==> config.mk <==
export PLATFORM = ihp-sg13g2
export DESIGN_NAME = pc_alu_unit_flat
export DESIGN_NICKNAME = d
export VERILOG_FILES = /design/src/rtl/riscv_pkg.sv /design/src/rtl/pc_alu_unit_if.sv /design/src/rtl/pc_alu_unit_alu_core.sv /design/src/rtl/pc_alu_unit.sv /design/src/flat_wrapper.sv
export SDC_FILE = /design/constraint.sdc
export NUM_CORES = 1
export LEC_CHECK = 0
export ABC_AREA = 1
export ABC_CLOCK_PERIOD_IN_PS = 7200
export BUFFER_PORTS_ARGS = -buffer_cell sg13g2_buf_2
export CAP_MARGIN = 20
export CORE_MARGIN = 20
export CORE_UTILIZATION = 55
export DETAILED_ROUTE_END_ITERATION = 16
export MAX_ROUTING_LAYER = Metal4
export PLACE_DENSITY = 0.86
export SYNTH_ARGS = -nofsm -noshare
export SYNTH_HDL_FRONTEND = slang
export SYNTH_SLANG_ARGS = --single-unit
export TNS_END_PERCENT = 100
==> constraint.sdc <==
create_clock -name clk -period 7.2 [get_ports clk]
set_input_delay 0.72 -clock clk [delete_from_list [all_inputs] [get_ports clk]]
set_output_delay 0.72 -clock clk [all_outputs]
set_load 0.005 [all_outputs]
==> src/rtl/riscv_pkg.sv <==
// Shared RV32I definitions: datapath width and the {funct7[5], funct3} ALU opcodes.
package riscv_pkg;

  localparam int unsigned XLEN = 32;

  typedef enum logic [3:0] {
    ALU_ADD   = 4'b0000,
    ALU_SLL   = 4'b0001,
    ALU_SLT   = 4'b0010,
    ALU_SLTU  = 4'b0011,
    ALU_XOR   = 4'b0100,
    ALU_SRL   = 4'b0101,
    ALU_OR    = 4'b0110,
    ALU_AND   = 4'b0111,
    ALU_SUB   = 4'b1000,
    ALU_PASSB = 4'b1001,
    ALU_SRA   = 4'b1101
  } alu_op_e;

endpackage

==> src/rtl/pc_alu_unit_if.sv <==
// Datapath bundle between the next-PC/operand muxes and the PC/ALU slice.
interface pc_alu_unit_if
  import riscv_pkg::*;
#(
  parameter int unsigned WIDTH = XLEN
) ();

  logic [WIDTH-1:0] pcnext;
  logic [WIDTH-1:0] imm;
  logic [WIDTH-1:0] pc;
  logic [WIDTH-1:0] pcplus4;
  logic [WIDTH-1:0] pcbranch;
  logic [WIDTH-1:0] a;
  logic [WIDTH-1:0] b;
  logic [3:0]       aluctr;
  logic [WIDTH-1:0] aluout;
  logic             iszero;

  modport master (
    output pcnext, imm, a, b, aluctr,
    input  pc, pcplus4, pcbranch, aluout, iszero
  );

  modport slave (
    input  pcnext, imm, a, b, aluctr,
    output pc, pcplus4, pcbranch, aluout, iszero
  );

endinterface

==> src/rtl/pc_alu_unit_alu_core.sv <==
// Combinational integer ALU with zero flag; shifts use only the low log2(WIDTH) bits of b.
module alu_core
  import riscv_pkg::*;
#(
  parameter int unsigned WIDTH = XLEN
) (
  input  logic [WIDTH-1:0] a_i,
  input  logic [WIDTH-1:0] b_i,
  input  logic [3:0]       aluctr_i,
  output logic [WIDTH-1:0] aluout_c_o,
  output logic             iszero_c_o
);

  localparam int unsigned SHAMT_W = $clog2(WIDTH);

  logic [SHAMT_W-1:0] shamt;
  logic [WIDTH-1:0]   result;

  assign shamt = b_i[SHAMT_W-1:0];

  // Undefined opcodes fall through to zero, which also raises the zero flag.
  always_comb begin
    result = '0;
    case (alu_op_e'(aluctr_i))
      ALU_ADD:   result = a_i + b_i;
      ALU_SUB:   result = a_i - b_i;
      ALU_SLL:   result = a_i << shamt;
      ALU_SLT:   result = WIDTH'($signed(a_i) < $signed(b_i));
      ALU_SLTU:  result = WIDTH'(a_i < b_i);
      ALU_XOR:   result = a_i ^ b_i;
      ALU_SRL:   result = a_i >> shamt;
      ALU_SRA:   result = WIDTH'($signed(a_i) >>> shamt);
      ALU_OR:    result = a_i | b_i;
      ALU_AND:   result = a_i & b_i;
      ALU_PASSB: result = b_i;
      default:   result = '0;
    endcase
  end

  assign aluout_c_o = result;
  assign iszero_c_o = (result == '0);

endmodule

==> src/rtl/pc_alu_unit.sv <==
// Execute/fetch arithmetic slice: PC register, PC+4 and PC+imm adders, integer ALU.
module pc_alu_unit
  import riscv_pkg::*;
#(
  parameter int unsigned    WIDTH    = XLEN,
  parameter logic [WIDTH-1:0] RESET_PC = '0
) (
  input  logic          clk,
  input  logic          reset,
  pc_alu_unit_if.slave  bus
);

  logic [WIDTH-1:0] pc_q;
  logic [WIDTH-1:0] pc_d;

  assign pc_d = bus.pcnext;

  // PC loads unconditionally every edge; reset forces RESET_PC asynchronously.
  always_ff @(posedge clk or negedge reset) begin
    if (!reset) begin
      pc_q <= RESET_PC;
    end else begin
      pc_q <= pc_d;
    end
  end

  assign bus.pc       = pc_q;
  assign bus.pcplus4  = pc_q + WIDTH'(4);
  assign bus.pcbranch = pc_q + bus.imm;

  alu_core #(
    .WIDTH (WIDTH)
  ) u_alu_core (
    .a_i        (bus.a),
    .b_i        (bus.b),
    .aluctr_i   (bus.aluctr),
    .aluout_c_o (bus.aluout),
    .iszero_c_o (bus.iszero)
  );

endmodule

==> src/flat_wrapper.sv <==
// flat-port wrapper written by rule: the top's interface ports become plain ports
module pc_alu_unit_flat import riscv_pkg::*;
#(
  parameter int unsigned    WIDTH    = XLEN,
  parameter logic [WIDTH-1:0] RESET_PC = '0
)
  (clk, reset, bus_pcnext, bus_imm, bus_a, bus_b, bus_aluctr, bus_pc, bus_pcplus4, bus_pcbranch, bus_aluout, bus_iszero);
  pc_alu_unit_if #(.WIDTH(WIDTH)) bus_i ();
  input  logic clk;
  input  logic reset;
  input wire logic [$bits(bus_i.pcnext)-1:0] bus_pcnext;
  input wire logic [$bits(bus_i.imm)-1:0] bus_imm;
  input wire logic [$bits(bus_i.a)-1:0] bus_a;
  input wire logic [$bits(bus_i.b)-1:0] bus_b;
  input wire logic [$bits(bus_i.aluctr)-1:0] bus_aluctr;
  output wire logic [$bits(bus_i.pc)-1:0] bus_pc;
  output wire logic [$bits(bus_i.pcplus4)-1:0] bus_pcplus4;
  output wire logic [$bits(bus_i.pcbranch)-1:0] bus_pcbranch;
  output wire logic [$bits(bus_i.aluout)-1:0] bus_aluout;
  output wire logic [$bits(bus_i.iszero)-1:0] bus_iszero;
  assign bus_i.pcnext = bus_pcnext;
  assign bus_i.imm = bus_imm;
  assign bus_i.a = bus_a;
  assign bus_i.b = bus_b;
  assign bus_i.aluctr = bus_aluctr;
  assign bus_pc = bus_i.pc;
  assign bus_pcplus4 = bus_i.pcplus4;
  assign bus_pcbranch = bus_i.pcbranch;
  assign bus_aluout = bus_i.aluout;
  assign bus_iszero = bus_i.iszero;
  pc_alu_unit #(.WIDTH(WIDTH), .RESET_PC(RESET_PC)) u_core (.clk(clk), .reset(reset), .bus(bus_i));
endmodule
==> impl_metrics.yaml, run 1 <==
status:
  status: "completed"
routing:
  ant_nets: 0
  routed_wl_mm: 61.31
  wl_metal3_mm: 26.68
  wl_per_cell_um: 26.97
  vias_per_cell: 6.508
  via_count: 14790
  wl_metal4_mm: 8.253
  drt-initial-drc-count: 1428
  drc_errors: 0
  wl_metal2_mm: 26.37
  dr.pass1.iters: 5
sta:
  fin_hold_ws_ns: 0.6332
  rsz0062_at_grt: "false"
  max_clock_freq_ghz: 0.1908
  slew_viol_final: 0
  post-route-period-util_pct: 72.80
  hold_viol_final: 0
  layout_setup_ws_ns: 1.958
  drv_fanout: 0
  totalNegativeSetupSlack_ns: 0
  worst_pin_slew_ns: 0.5797
  relSlewSlack_pct: 76.88
  min_period_ns: 5.242
  setup_viol_count_final: 0
clock_tree:
  cts_resized: 0
  cts_root_buf: "buf_8"
  cts_inserted_buffers: 9
  h-tree-depth: 3
  clk_pin_slew_worst_paths_ns: 0.03
  clockBufferDepth: 2
  clock_sinks: 32
  tritoncts: "built"
  postCtsHoldBufs: 0
  postCtsSetupBuffers: 0
pwr:
  peakVddDrop_mv: 1.444
  powerDensity_mw_per_mm2: 42.53
  p_leak_uw: 0.8316
yosys:
  synthCells: 2022
  synth_most_common_cell: "nand2_1"
  yosys.area.top_type: "nand2_1"
  synth_top_area_share_pct: 17.42
  synth_ff_type: "dfrbpq_1"
  synth.area.top_cells: "nand2_1, a21oi_1, o21ai_1"
  ys_ff_latch: 32
  syn-cell-area_mm2: 0.01846
  synthTopCellsByCount: "nand2_1, inv_1, nor2_1, a21oi_1, o21ai_1"
  ys_seq_area_share_pct: 8.493
  yosysWarnings: 1
  synth.avg_cell_area_um2: 9.129
  syn-num-nets: 2156
  synth_cell_types: 36
worst_setup_path:
  crit_top_cell: "nor2_1"
  cpMaxStageDelayCell: "buf_1"
  slowest_delay_ns: 0.21
  cp_data_required_time_ns: 6.48
  start_kind: "input pin"
  crit_path_max_fanout: 8
  end_kind: "output pin"
  crit_arrival_ns: 4.52
  path_class: "in -> out"
worst_hold_path:
  min_from: "bus_pcnext[14]"
  min_to: "u_core.bus.pc[14]"
  hold_class: "in -> reg"
  hold_depth: 1
die:
  fp.dieW_um: 223.2
  rows: 47
  dieArea_mm2: 0.04982
  num_io_pins: 263
  initial_utilization_pct: 56.81
  core_area_mm2: 0.03249
  nWellTaps: 0
  die_h_um: 223.2
cells_and_area:
  fin_cells: 2273
  final_cell_area_mm2: 0.02067
  largest_register_ffs: 32
  drive_gt1_share_pct: 16.67
  regArea_mm2: 0.001568
  n_antenna_cell: 0
  fillers: 1940
  nNetsFinal: 2409
  multi_input_comb_area_mm2: 0.01424
  area_growth_syn_to_layout_pct: 11.99
placement:
  place.port_buffers: 262
  preCtsSetupSlack_ns: 2.032
  gp_congestion: 0.9029
  dp.cells: 2264
  place_hpwl_mm: 53.01
  postPlaceCellArea_mm2: 0.02046
grt:
  grt_util_all_layers_pct: 21.98
  grt_overflow: 0
  grt_first_pass_wirelength_mm: 91.27
  grt_max_degree: 9
  antenna_found_initial: 0
  grt_pass1_vias: 13360
flow_run:
  cap_violations: 0
==> cell type report <==
class | count | share of cell area (%)
multi-input combinational | 1591 | 68.87
timing repair buffer | 375 | 15.47
sequential | 32 | 7.584
inverter | 266 | 7.057
clock buffer | 9 | 1.027
==> logic make-up (layout without fill, tap and decap cells) <==
kind of cell	Yosys count	count (layout)	synth area share, %
AND/OR/NAND/NOR	1059	1059	47.11
AO/OA/AOI/OAI	456	456	23.65
buffers and inverters	399	650	14.38
XOR/XNOR	56	56	4.404
flip-flops	32	32	8.493
multiplexers	20	20	1.966
==> where the power goes <==
part	total [uW]	switching (uW)	internal (uW)
logic	484	303	182
clock network	145	53.2	91.5
registers	250	6.15	243
==> cell usage in the layout, fill, tap and decap left out, types with 8 or more instances in the layout <==
cell | synthesis | layout
a21o_1 | 20 | 20
a21oi_1 | 212 | 212
nor2b_1 | 40 | 40
inv_1 | 260 | 260
buf_8 | 2 | 9
nand2_2 | 79 | 79
nor3_1 | 17 | 17
a221oi_1 | 21 | 21
and2_1 | 15 | 15
nor2_1 | 224 | 224
nand3_1 | 136 | 136
xnor2_1 | 48 | 48
dfrbpq_1 | 32 | 32
buf_2 | 36 | 262
a22oi_1 | 17 | 17
buf_1 | 81 | 113
nand2_1 | 443 | 443
xor2_1 | 8 | 8
o21ai_1 | 184 | 184
mux2_1 | 20 | 20
nand2b_1 | 62 | 62
==> per-layer routing <==
metal	GRT usage, %	part of all wire (%)	vias to the layer above
Metal3	24.51	44	1199
Metal5	-	0	-
Metal4	2.154	13	0
Metal2	38.57	43	6634
Metal1	-	-	6960
==> through the flow <==
step / utilization (%) / total power [uW]
5_1_grt: 63.62 / 931.0
4_1_cts: 63.62 / 866.0
3_5_place_dp: 62.97 / 720.9
6_report: 63.62 / 879.2
2_1_floorplan: - / 557.0
3_3_place_gp: 62.97 / 708.4
==> how the worst max path moves through the flow <==
| stage | from | end | cells past startpoint |
|---|---|---|---|
| 2_1_floorplan | bus_b[0] | bus_iszero | 35 |
| 3_3_place_gp | bus_b[1] | bus_iszero | 38 |
| 3_5_place_dp | bus_b[0] | bus_iszero | 41 |
| 4_1_cts | bus_b[0] | bus_iszero | 41 |
| 5_1_grt | bus_b[1] | bus_iszero | 39 |
| 6_report | bus_b[1] | bus_iszero | 39 |
==> critical path, delay by kind of cell <==
kind,cells,cell delay (ns)
AO/OA/AOI/OAI,4,0.37
buffers and inverters,6,0.94
AND/OR/NAND/NOR,29,2.49
(Power assumes the default switching activity.)
==> run 2: changes to the inputs <==
--- a/config.mk
+++ b/config.mk
@@ -5,15 +5,15 @@
 export SDC_FILE = /design/constraint.sdc
 export NUM_CORES = 1
 export LEC_CHECK = 0
-export ABC_AREA = 1
-export ABC_CLOCK_PERIOD_IN_PS = 7200
+export ABC_AREA = 0
+export ABC_CLOCK_PERIOD_IN_PS = 4740
 export BUFFER_PORTS_ARGS = -buffer_cell sg13g2_buf_2
 export CAP_MARGIN = 20
 export CORE_MARGIN = 20
 export CORE_UTILIZATION = 55
 export DETAILED_ROUTE_END_ITERATION = 16
 export MAX_ROUTING_LAYER = Metal4
-export PLACE_DENSITY = 0.86
+export PLACE_DENSITY = 0.88
 export SYNTH_ARGS = -nofsm -noshare
 export SYNTH_HDL_FRONTEND = slang
 export SYNTH_SLANG_ARGS = --single-unit
==> constraint.sdc (replaced) <==
create_clock -name clk -period 4.74 [get_ports clk]
set_input_delay 0.474 -clock clk [delete_from_list [all_inputs] [get_ports clk]]
set_output_delay 0.474 -clock clk [all_outputs]
set_load 0.005 [all_outputs]
==> run 2 against run 1 <==
- non-clock buffer count grew 78
- first-iteration DRC count grew 27%
- worst hold slack lost 0.24 ns
- power grew 77%
- via count grew 5.3%
- critical endpoint unchanged
- largest cell class unchanged
==> impl_metrics.yaml, run 2 <==
status:
  status: "completed"
cells_and_area:
  final_common_cell: "buf_2"
  final_cell_area_mm2: 0.02306
  fillers: 2132
  largest_register_ffs: 32
  n_antenna_cell: 0
  fin_cells: 2131
  mostFrequentLayoutCells: "buf_2, nand2_1, o21ai_1"
  drive_gt1_share_pct: 13.66
  nNetsFinal: 2267
  area_growth_syn_to_layout_pct: 6.995
yosys:
  synthTopCellsByCount: "nand2_1, o21ai_1, buf_1, nor2_1"
  synth.area.top_cells: "mux2_1, o21ai_1, nand2_1"
  synth_ff_type: "dfrbpq_1"
  syn-num-nets: 2084
  syn-cell-area_mm2: 0.02155
  yosys.area.top_type: "mux2_1"
  synth.avg_cell_area_um2: 11.05
  ys_ff_latch: 32
  yosysWarnings: 1
  synth_most_common_cell: "nand2_1"
  synthCells: 1950
  synth_top_area_share_pct: 10.94
  synth_cell_types: 40
  ys_seq_area_share_pct: 7.274
die:
  fp.dieW_um: 238.0
  core_area_mm2: 0.03812
  die_h_um: 238.0
  initial_utilization_pct: 56.53
  num_io_pins: 263
  rows: 51
  dieArea_mm2: 0.05663
  nWellTaps: 0
pwr:
  peakVddDrop_mv: 2.024
  powerDensity_mw_per_mm2: 67.43
  p_leak_uw: 1.066
routing:
  dr.pass1.iters: 5
  drt-initial-drc-count: 1815
  drc_errors: 0
  wl_per_cell_um: 31.61
  ant_nets: 0
  vias_per_cell: 7.313
  routed_wl_mm: 67.35
  via_count: 15580
clock_tree:
  cts_resized: 0
  postCtsSetupBuffers: 0
  tritoncts: "built"
  cts_root_buf: "buf_8"
  clock_sinks: 32
  clk_pin_slew_worst_paths_ns: 0.03
  clockBufferDepth: 2
  cts_inserted_buffers: 9
  postCtsHoldBufs: 0
  h-tree-depth: 3
grt:
  antenna_found_initial: 0
  grt_util_all_layers_pct: 20.62
  grt_first_pass_wirelength_mm: 100.7
  grt_overflow: 0
  grt_max_degree: 9
  grt_pass1_vias: 14150
sta:
  min_period_ns: 4.479
  relSlewSlack_pct: 71.68
  setup_viol_count_final: 0
  totalNegativeSetupSlack_ns: 0
  drv_fanout: 0
  max_clock_freq_ghz: 0.2233
  post-route-period-util_pct: 94.50
  fin_hold_ws_ns: 0.3918
  worst_pin_slew_ns: 0.7101
  hold_viol_final: 0
  rsz0062_at_grt: "false"
  slew_viol_final: 0
worst_setup_path:
  end_kind: "output pin"
  slowest_delay_ns: 0.30
  cpMaxStageDelayCell: "mux4_1"
  path_delay_family: "simple AND/OR/NAND/NOR gates"
  cp_num_buf_inv: 5
  path_class: "in -> out"
  cp_cell_sequence: "buf_2, buf_1, buf_1, buf_1, mux4_1, and2_1, a21oi_1, o21ai_1, a221oi_1, nand4_1, nor4_1, and4_1, nand4_1, or4_1, or4_1, nor4_1, nand4_1, nor4_2, buf_2"
  crit_arrival_ns: 4.01
  cp_data_required_time_ns: 4.27
  start_kind: "input pin"
  crit_path_max_fanout: 8
flow_run:
  cap_violations: 0
placement:
  postPlaceCellArea_mm2: 0.02285
  place.port_buffers: 262
  gp_congestion: 0.8715
  dp.cells: 2122
  place_hpwl_mm: 56.20
worst_hold_path:
  hold_class: "in -> reg"
  hold_depth: 1
  min_to: "u_core.bus.pc[2]"
  min_from: "bus_pcnext[2]"
run 2: changes by cell type after synthesis, sizes merged, moves of 49 or more:
cell and delta:
inv -187, mux2 +110, nor2 -75, buf +148, nand3 -81, a21oi -83
xnor2 +49, nand2 -285
run 2: stage by stage:
step | utilization (%) | total power (uW) | setup slack (ns)
global route | 60.49 | 1630 | 0.1389
finish | 60.49 | 1555 | 0.2608
detailed placement | 59.93 | 1303 | 0.4207
global placement | 59.93 | 1273 | 0.5415
floorplan | - | 1026 | 1.483
CTS | 60.49 | 1526 | 0.4190
run 2: metal layers:
layer   global-route usage, %  wire, um  vias up
Metal3                  23.23     30670     1251
Metal5                      -         0        -
Metal1                      -         -     7104
Metal4                  1.181      7618        0
Metal2                  36.71     29070     7228
run 2: how the worst max path moves through the flow:
stage / to / cells past startpoint / startpoint / slack [ns]
detailed placement: bus_iszero / 19 / bus_b[1] / 0.42
global placement: bus_iszero / 19 / bus_b[1] / 0.54
finish: bus_iszero / 19 / bus_b[1] / 0.26
floorplan: bus_iszero / 17 / bus_b[0] / 1.48
global route: bus_iszero / 19 / bus_b[1] / 0.14
CTS: bus_iszero / 19 / bus_b[1] / 0.42
run 2: final cells by class:
class                           count  area, um^2  share of cell area (%)
Inverter                           79       435.5                   1.888
Timing Repair Buffer              453        3769                   16.34
Multi-Input combinational cell   1558       17080                   74.05
Sequential cell                    32        1568                   6.798
Clock buffer                        9       212.3                  0.9205
run 2: cells by family (layout without fill, tap and decap cells):
group / after synthesis / count (layout) / share of synthesized area [%]
flops: 32 / 32 / 7.274
mux: 158 / 158 / 15.90
simple gates: 760 / 760 / 30.23
compound gates: 498 / 498 / 23.54
xor+xnor: 142 / 142 / 9.564
buf+inv: 360 / 541 / 13.50
run 2: power breakdown:
part           total [uW]  internal, uW  switching [uW]
sequential            387           370            17.0
clock                 217           139            77.2
combinational         951           403             548
total                1550           912             642
==> run 3: changes to the inputs <==
--- a/config.mk
+++ b/config.mk
@@ -9,6 +9,7 @@
 export ABC_CLOCK_PERIOD_IN_PS = 4740
 export BUFFER_PORTS_ARGS = -buffer_cell sg13g2_buf_2
 export CAP_MARGIN = 20
+export CORE_ASPECT_RATIO = 2
 export CORE_MARGIN = 20
 export CORE_UTILIZATION = 55
 export DETAILED_ROUTE_END_ITERATION = 16
==> run 3 against run 2 <==
- clock power up 65%
- sequential share of layout area about the same
- cell count down 0.23%
- via count rose by 1.4%
- final area increased by 0.59%
- critical endpoint unchanged
- clock-buffer cell count is the same
- setup slack lost 0.11 ns
- largest cell class unchanged
- global-route usage rose by 1.4 points
- core utilization is 0.30 points lower
- wire length rose by 4.8%
- worst hold slack worse by 0.043 ns
- largest power group unchanged
- flip-flop and latch count stayed put
==> impl_metrics.yaml, run 3 (same netlist as run 2, synthesis figures left out) <==
status:
  status: "completed"
sta:
  drv_fanout: 0
  worst_pin_slew_ns: 0.8228
  relSlewSlack_pct: 67.19
  min_period_ns: 4.586
  setup_viol_count_final: 0
  layout_setup_ws_ns: 0.1537
  totalNegativeSetupSlack_ns: 0
  slew_viol_final: 0
  hold_viol_final: 0
  post-route-period-util_pct: 96.76
  rsz0062_at_grt: "false"
  max_clock_freq_ghz: 0.2180
routing:
  routed_wl_mm: 70.61
  via_count: 15800
  vias_per_cell: 7.429
  ant_nets: 0
  wl_per_cell_um: 33.21
  drc_errors: 0
  dr.pass1.iters: 7
  drt-initial-drc-count: 1839
placement:
  preCtsSetupSlack_ns: 0.1898
  place.port_buffers: 262
  gp_congestion: 0.8815
  place_hpwl_mm: 61.61
grt:
  grt_first_pass_wirelength_mm: 102.4
  antenna_found_initial: 0
  grt_pass1_vias: 13750
  grt_util_all_layers_pct: 22.01
  grt_overflow: 0
  grt_max_degree: 9
worst_setup_path:
  crit_arrival_ns: 4.11
  cpMaxStageDelayCell: "mux4_1"
  end_kind: "output pin"
  crit_path_max_fanout: 8
  cp_data_required_time_ns: 4.27
  path_class: "in -> out"
  slowest_delay_ns: 0.30
  crit_top_cell: "buf_1"
  start_kind: "input pin"
  cp_cell_sequence: "buf_2, buf_1, buf_1, buf_1, buf_1, mux4_1, mux2_1, a22oi_1, o21ai_1, a221oi_1, and4_1, nand4_1, or4_1, or4_1, nor4_1, nand4_1, nor4_2, buf_2"
clock_tree:
  tritoncts: "built"
  cts_root_buf: "buf_8"
  cts_resized: 0
  h-tree-depth: 3
  clockBufferDepth: 2
  cts_inserted_buffers: 9
  clk_pin_slew_worst_paths_ns: 0.02
  clock_sinks: 32
die:
  nWellTaps: 0
  core_area_mm2: 0.03854
  dieArea_mm2: 0.05759
  initial_utilization_pct: 55.92
  fp.dieW_um: 180.0
  rows: 73
  die_h_um: 320.0
  num_io_pins: 263
cells_and_area:
  area_growth_syn_to_layout_pct: 7.627
  fillers: 2168
  final_common_cell: "buf_2"
  largest_register_ffs: 32
  drive_gt1_share_pct: 13.64
  nNetsFinal: 2262
  mostFrequentLayoutCells: "buf_2, nand2_1, o21ai_1"
  multi_input_comb_area_mm2: 0.01708
  regArea_mm2: 0.001568
  n_antenna_cell: 0
worst_hold_path:
  hold_depth: 1
  hold_class: "in -> reg"
pwr:
  peakVddDrop_mv: 3.643
  p_leak_uw: 1.084
  powerDensity_mw_per_mm2: 73.27
flow_run:
  cap_violations: 0
run 3: changes by cell type in the layout (fill, tap and decap cells not counted):
cell / change
buf_16: +8
buf_8: -8
buf_1: -4
buf_2: -1
run 3: worst max-delay path, delay by kind of cell:
family / cells / cell delay, ns
buf+inv: 6 / 1.19
simple gates: 7 / 1.27
compound gates: 3 / 0.70
mux: 2 / 0.45
run 3: per-stage QoR:
| stage | cells | cell area [um^2] | power [uW] | hold slack, ns | utilization [%] |
|---|---|---|---|---|---|
| finish | 2126 | 23200 | 1700 | 0.3491 | 60.18 |
| global route | 2126 | 23200 | 1779 | 0.3255 | 60.18 |
| CTS | 2125 | 23190 | 1677 | 0.3349 | 60.17 |
| detailed placement | 2116 | 22800 | 1316 | 0.5650 | 59.16 |
| global placement | 2116 | 22800 | 1295 | 0.5654 | 59.16 |
| floorplan | 1950 | 21550 | 1026 | 0.5062 | - |
run 3: area by class of cell:
type                            count  share of cell area (%)
Inverter                           79                   1.877
Clock buffer                        9                   1.666
Timing Repair Buffer              448                   16.08
Sequential cell                    32                   6.758
Multi-Input combinational cell   1558                   73.62
run 3: worst paths after layout:
check                      slack (ns)                 to            from
hold / removal                   0.35  u_core.bus.pc[24]  bus_pcnext[24]
min in group asynchronous        0.49  u_core.bus.pc[28]           reset
setup / recovery                 0.15         bus_iszero        bus_b[0]
max in group asynchronous        3.68   u_core.bus.pc[3]           reset
run 3: per-layer routing:
metal   wire length, um  vias to the layer above  GRT usage, %  part of all wire [%]
Metal4            17630                        0         9.171                    25
Metal2            29380                     7019         40.36                    42
Metal3            23590                     1669         17.56                    33
Metal5                0                        -             -                     0
Metal1                -                     7107             -                     -
run 3: timing repair:
| item | in CTS | in global routing |
|---|---|---|
| setup endpoints to repair | 0 | 1 |
| hold buffers | 0 | 0 |
| setup buffers | 0 | 1 |
run 3: power breakdown:
group | switching [uW] | internal, uW
Clock | 98.3 | 258
Sequential | 16.2 | 370
Combinational | 554 | 403
Total | 668 | 1030
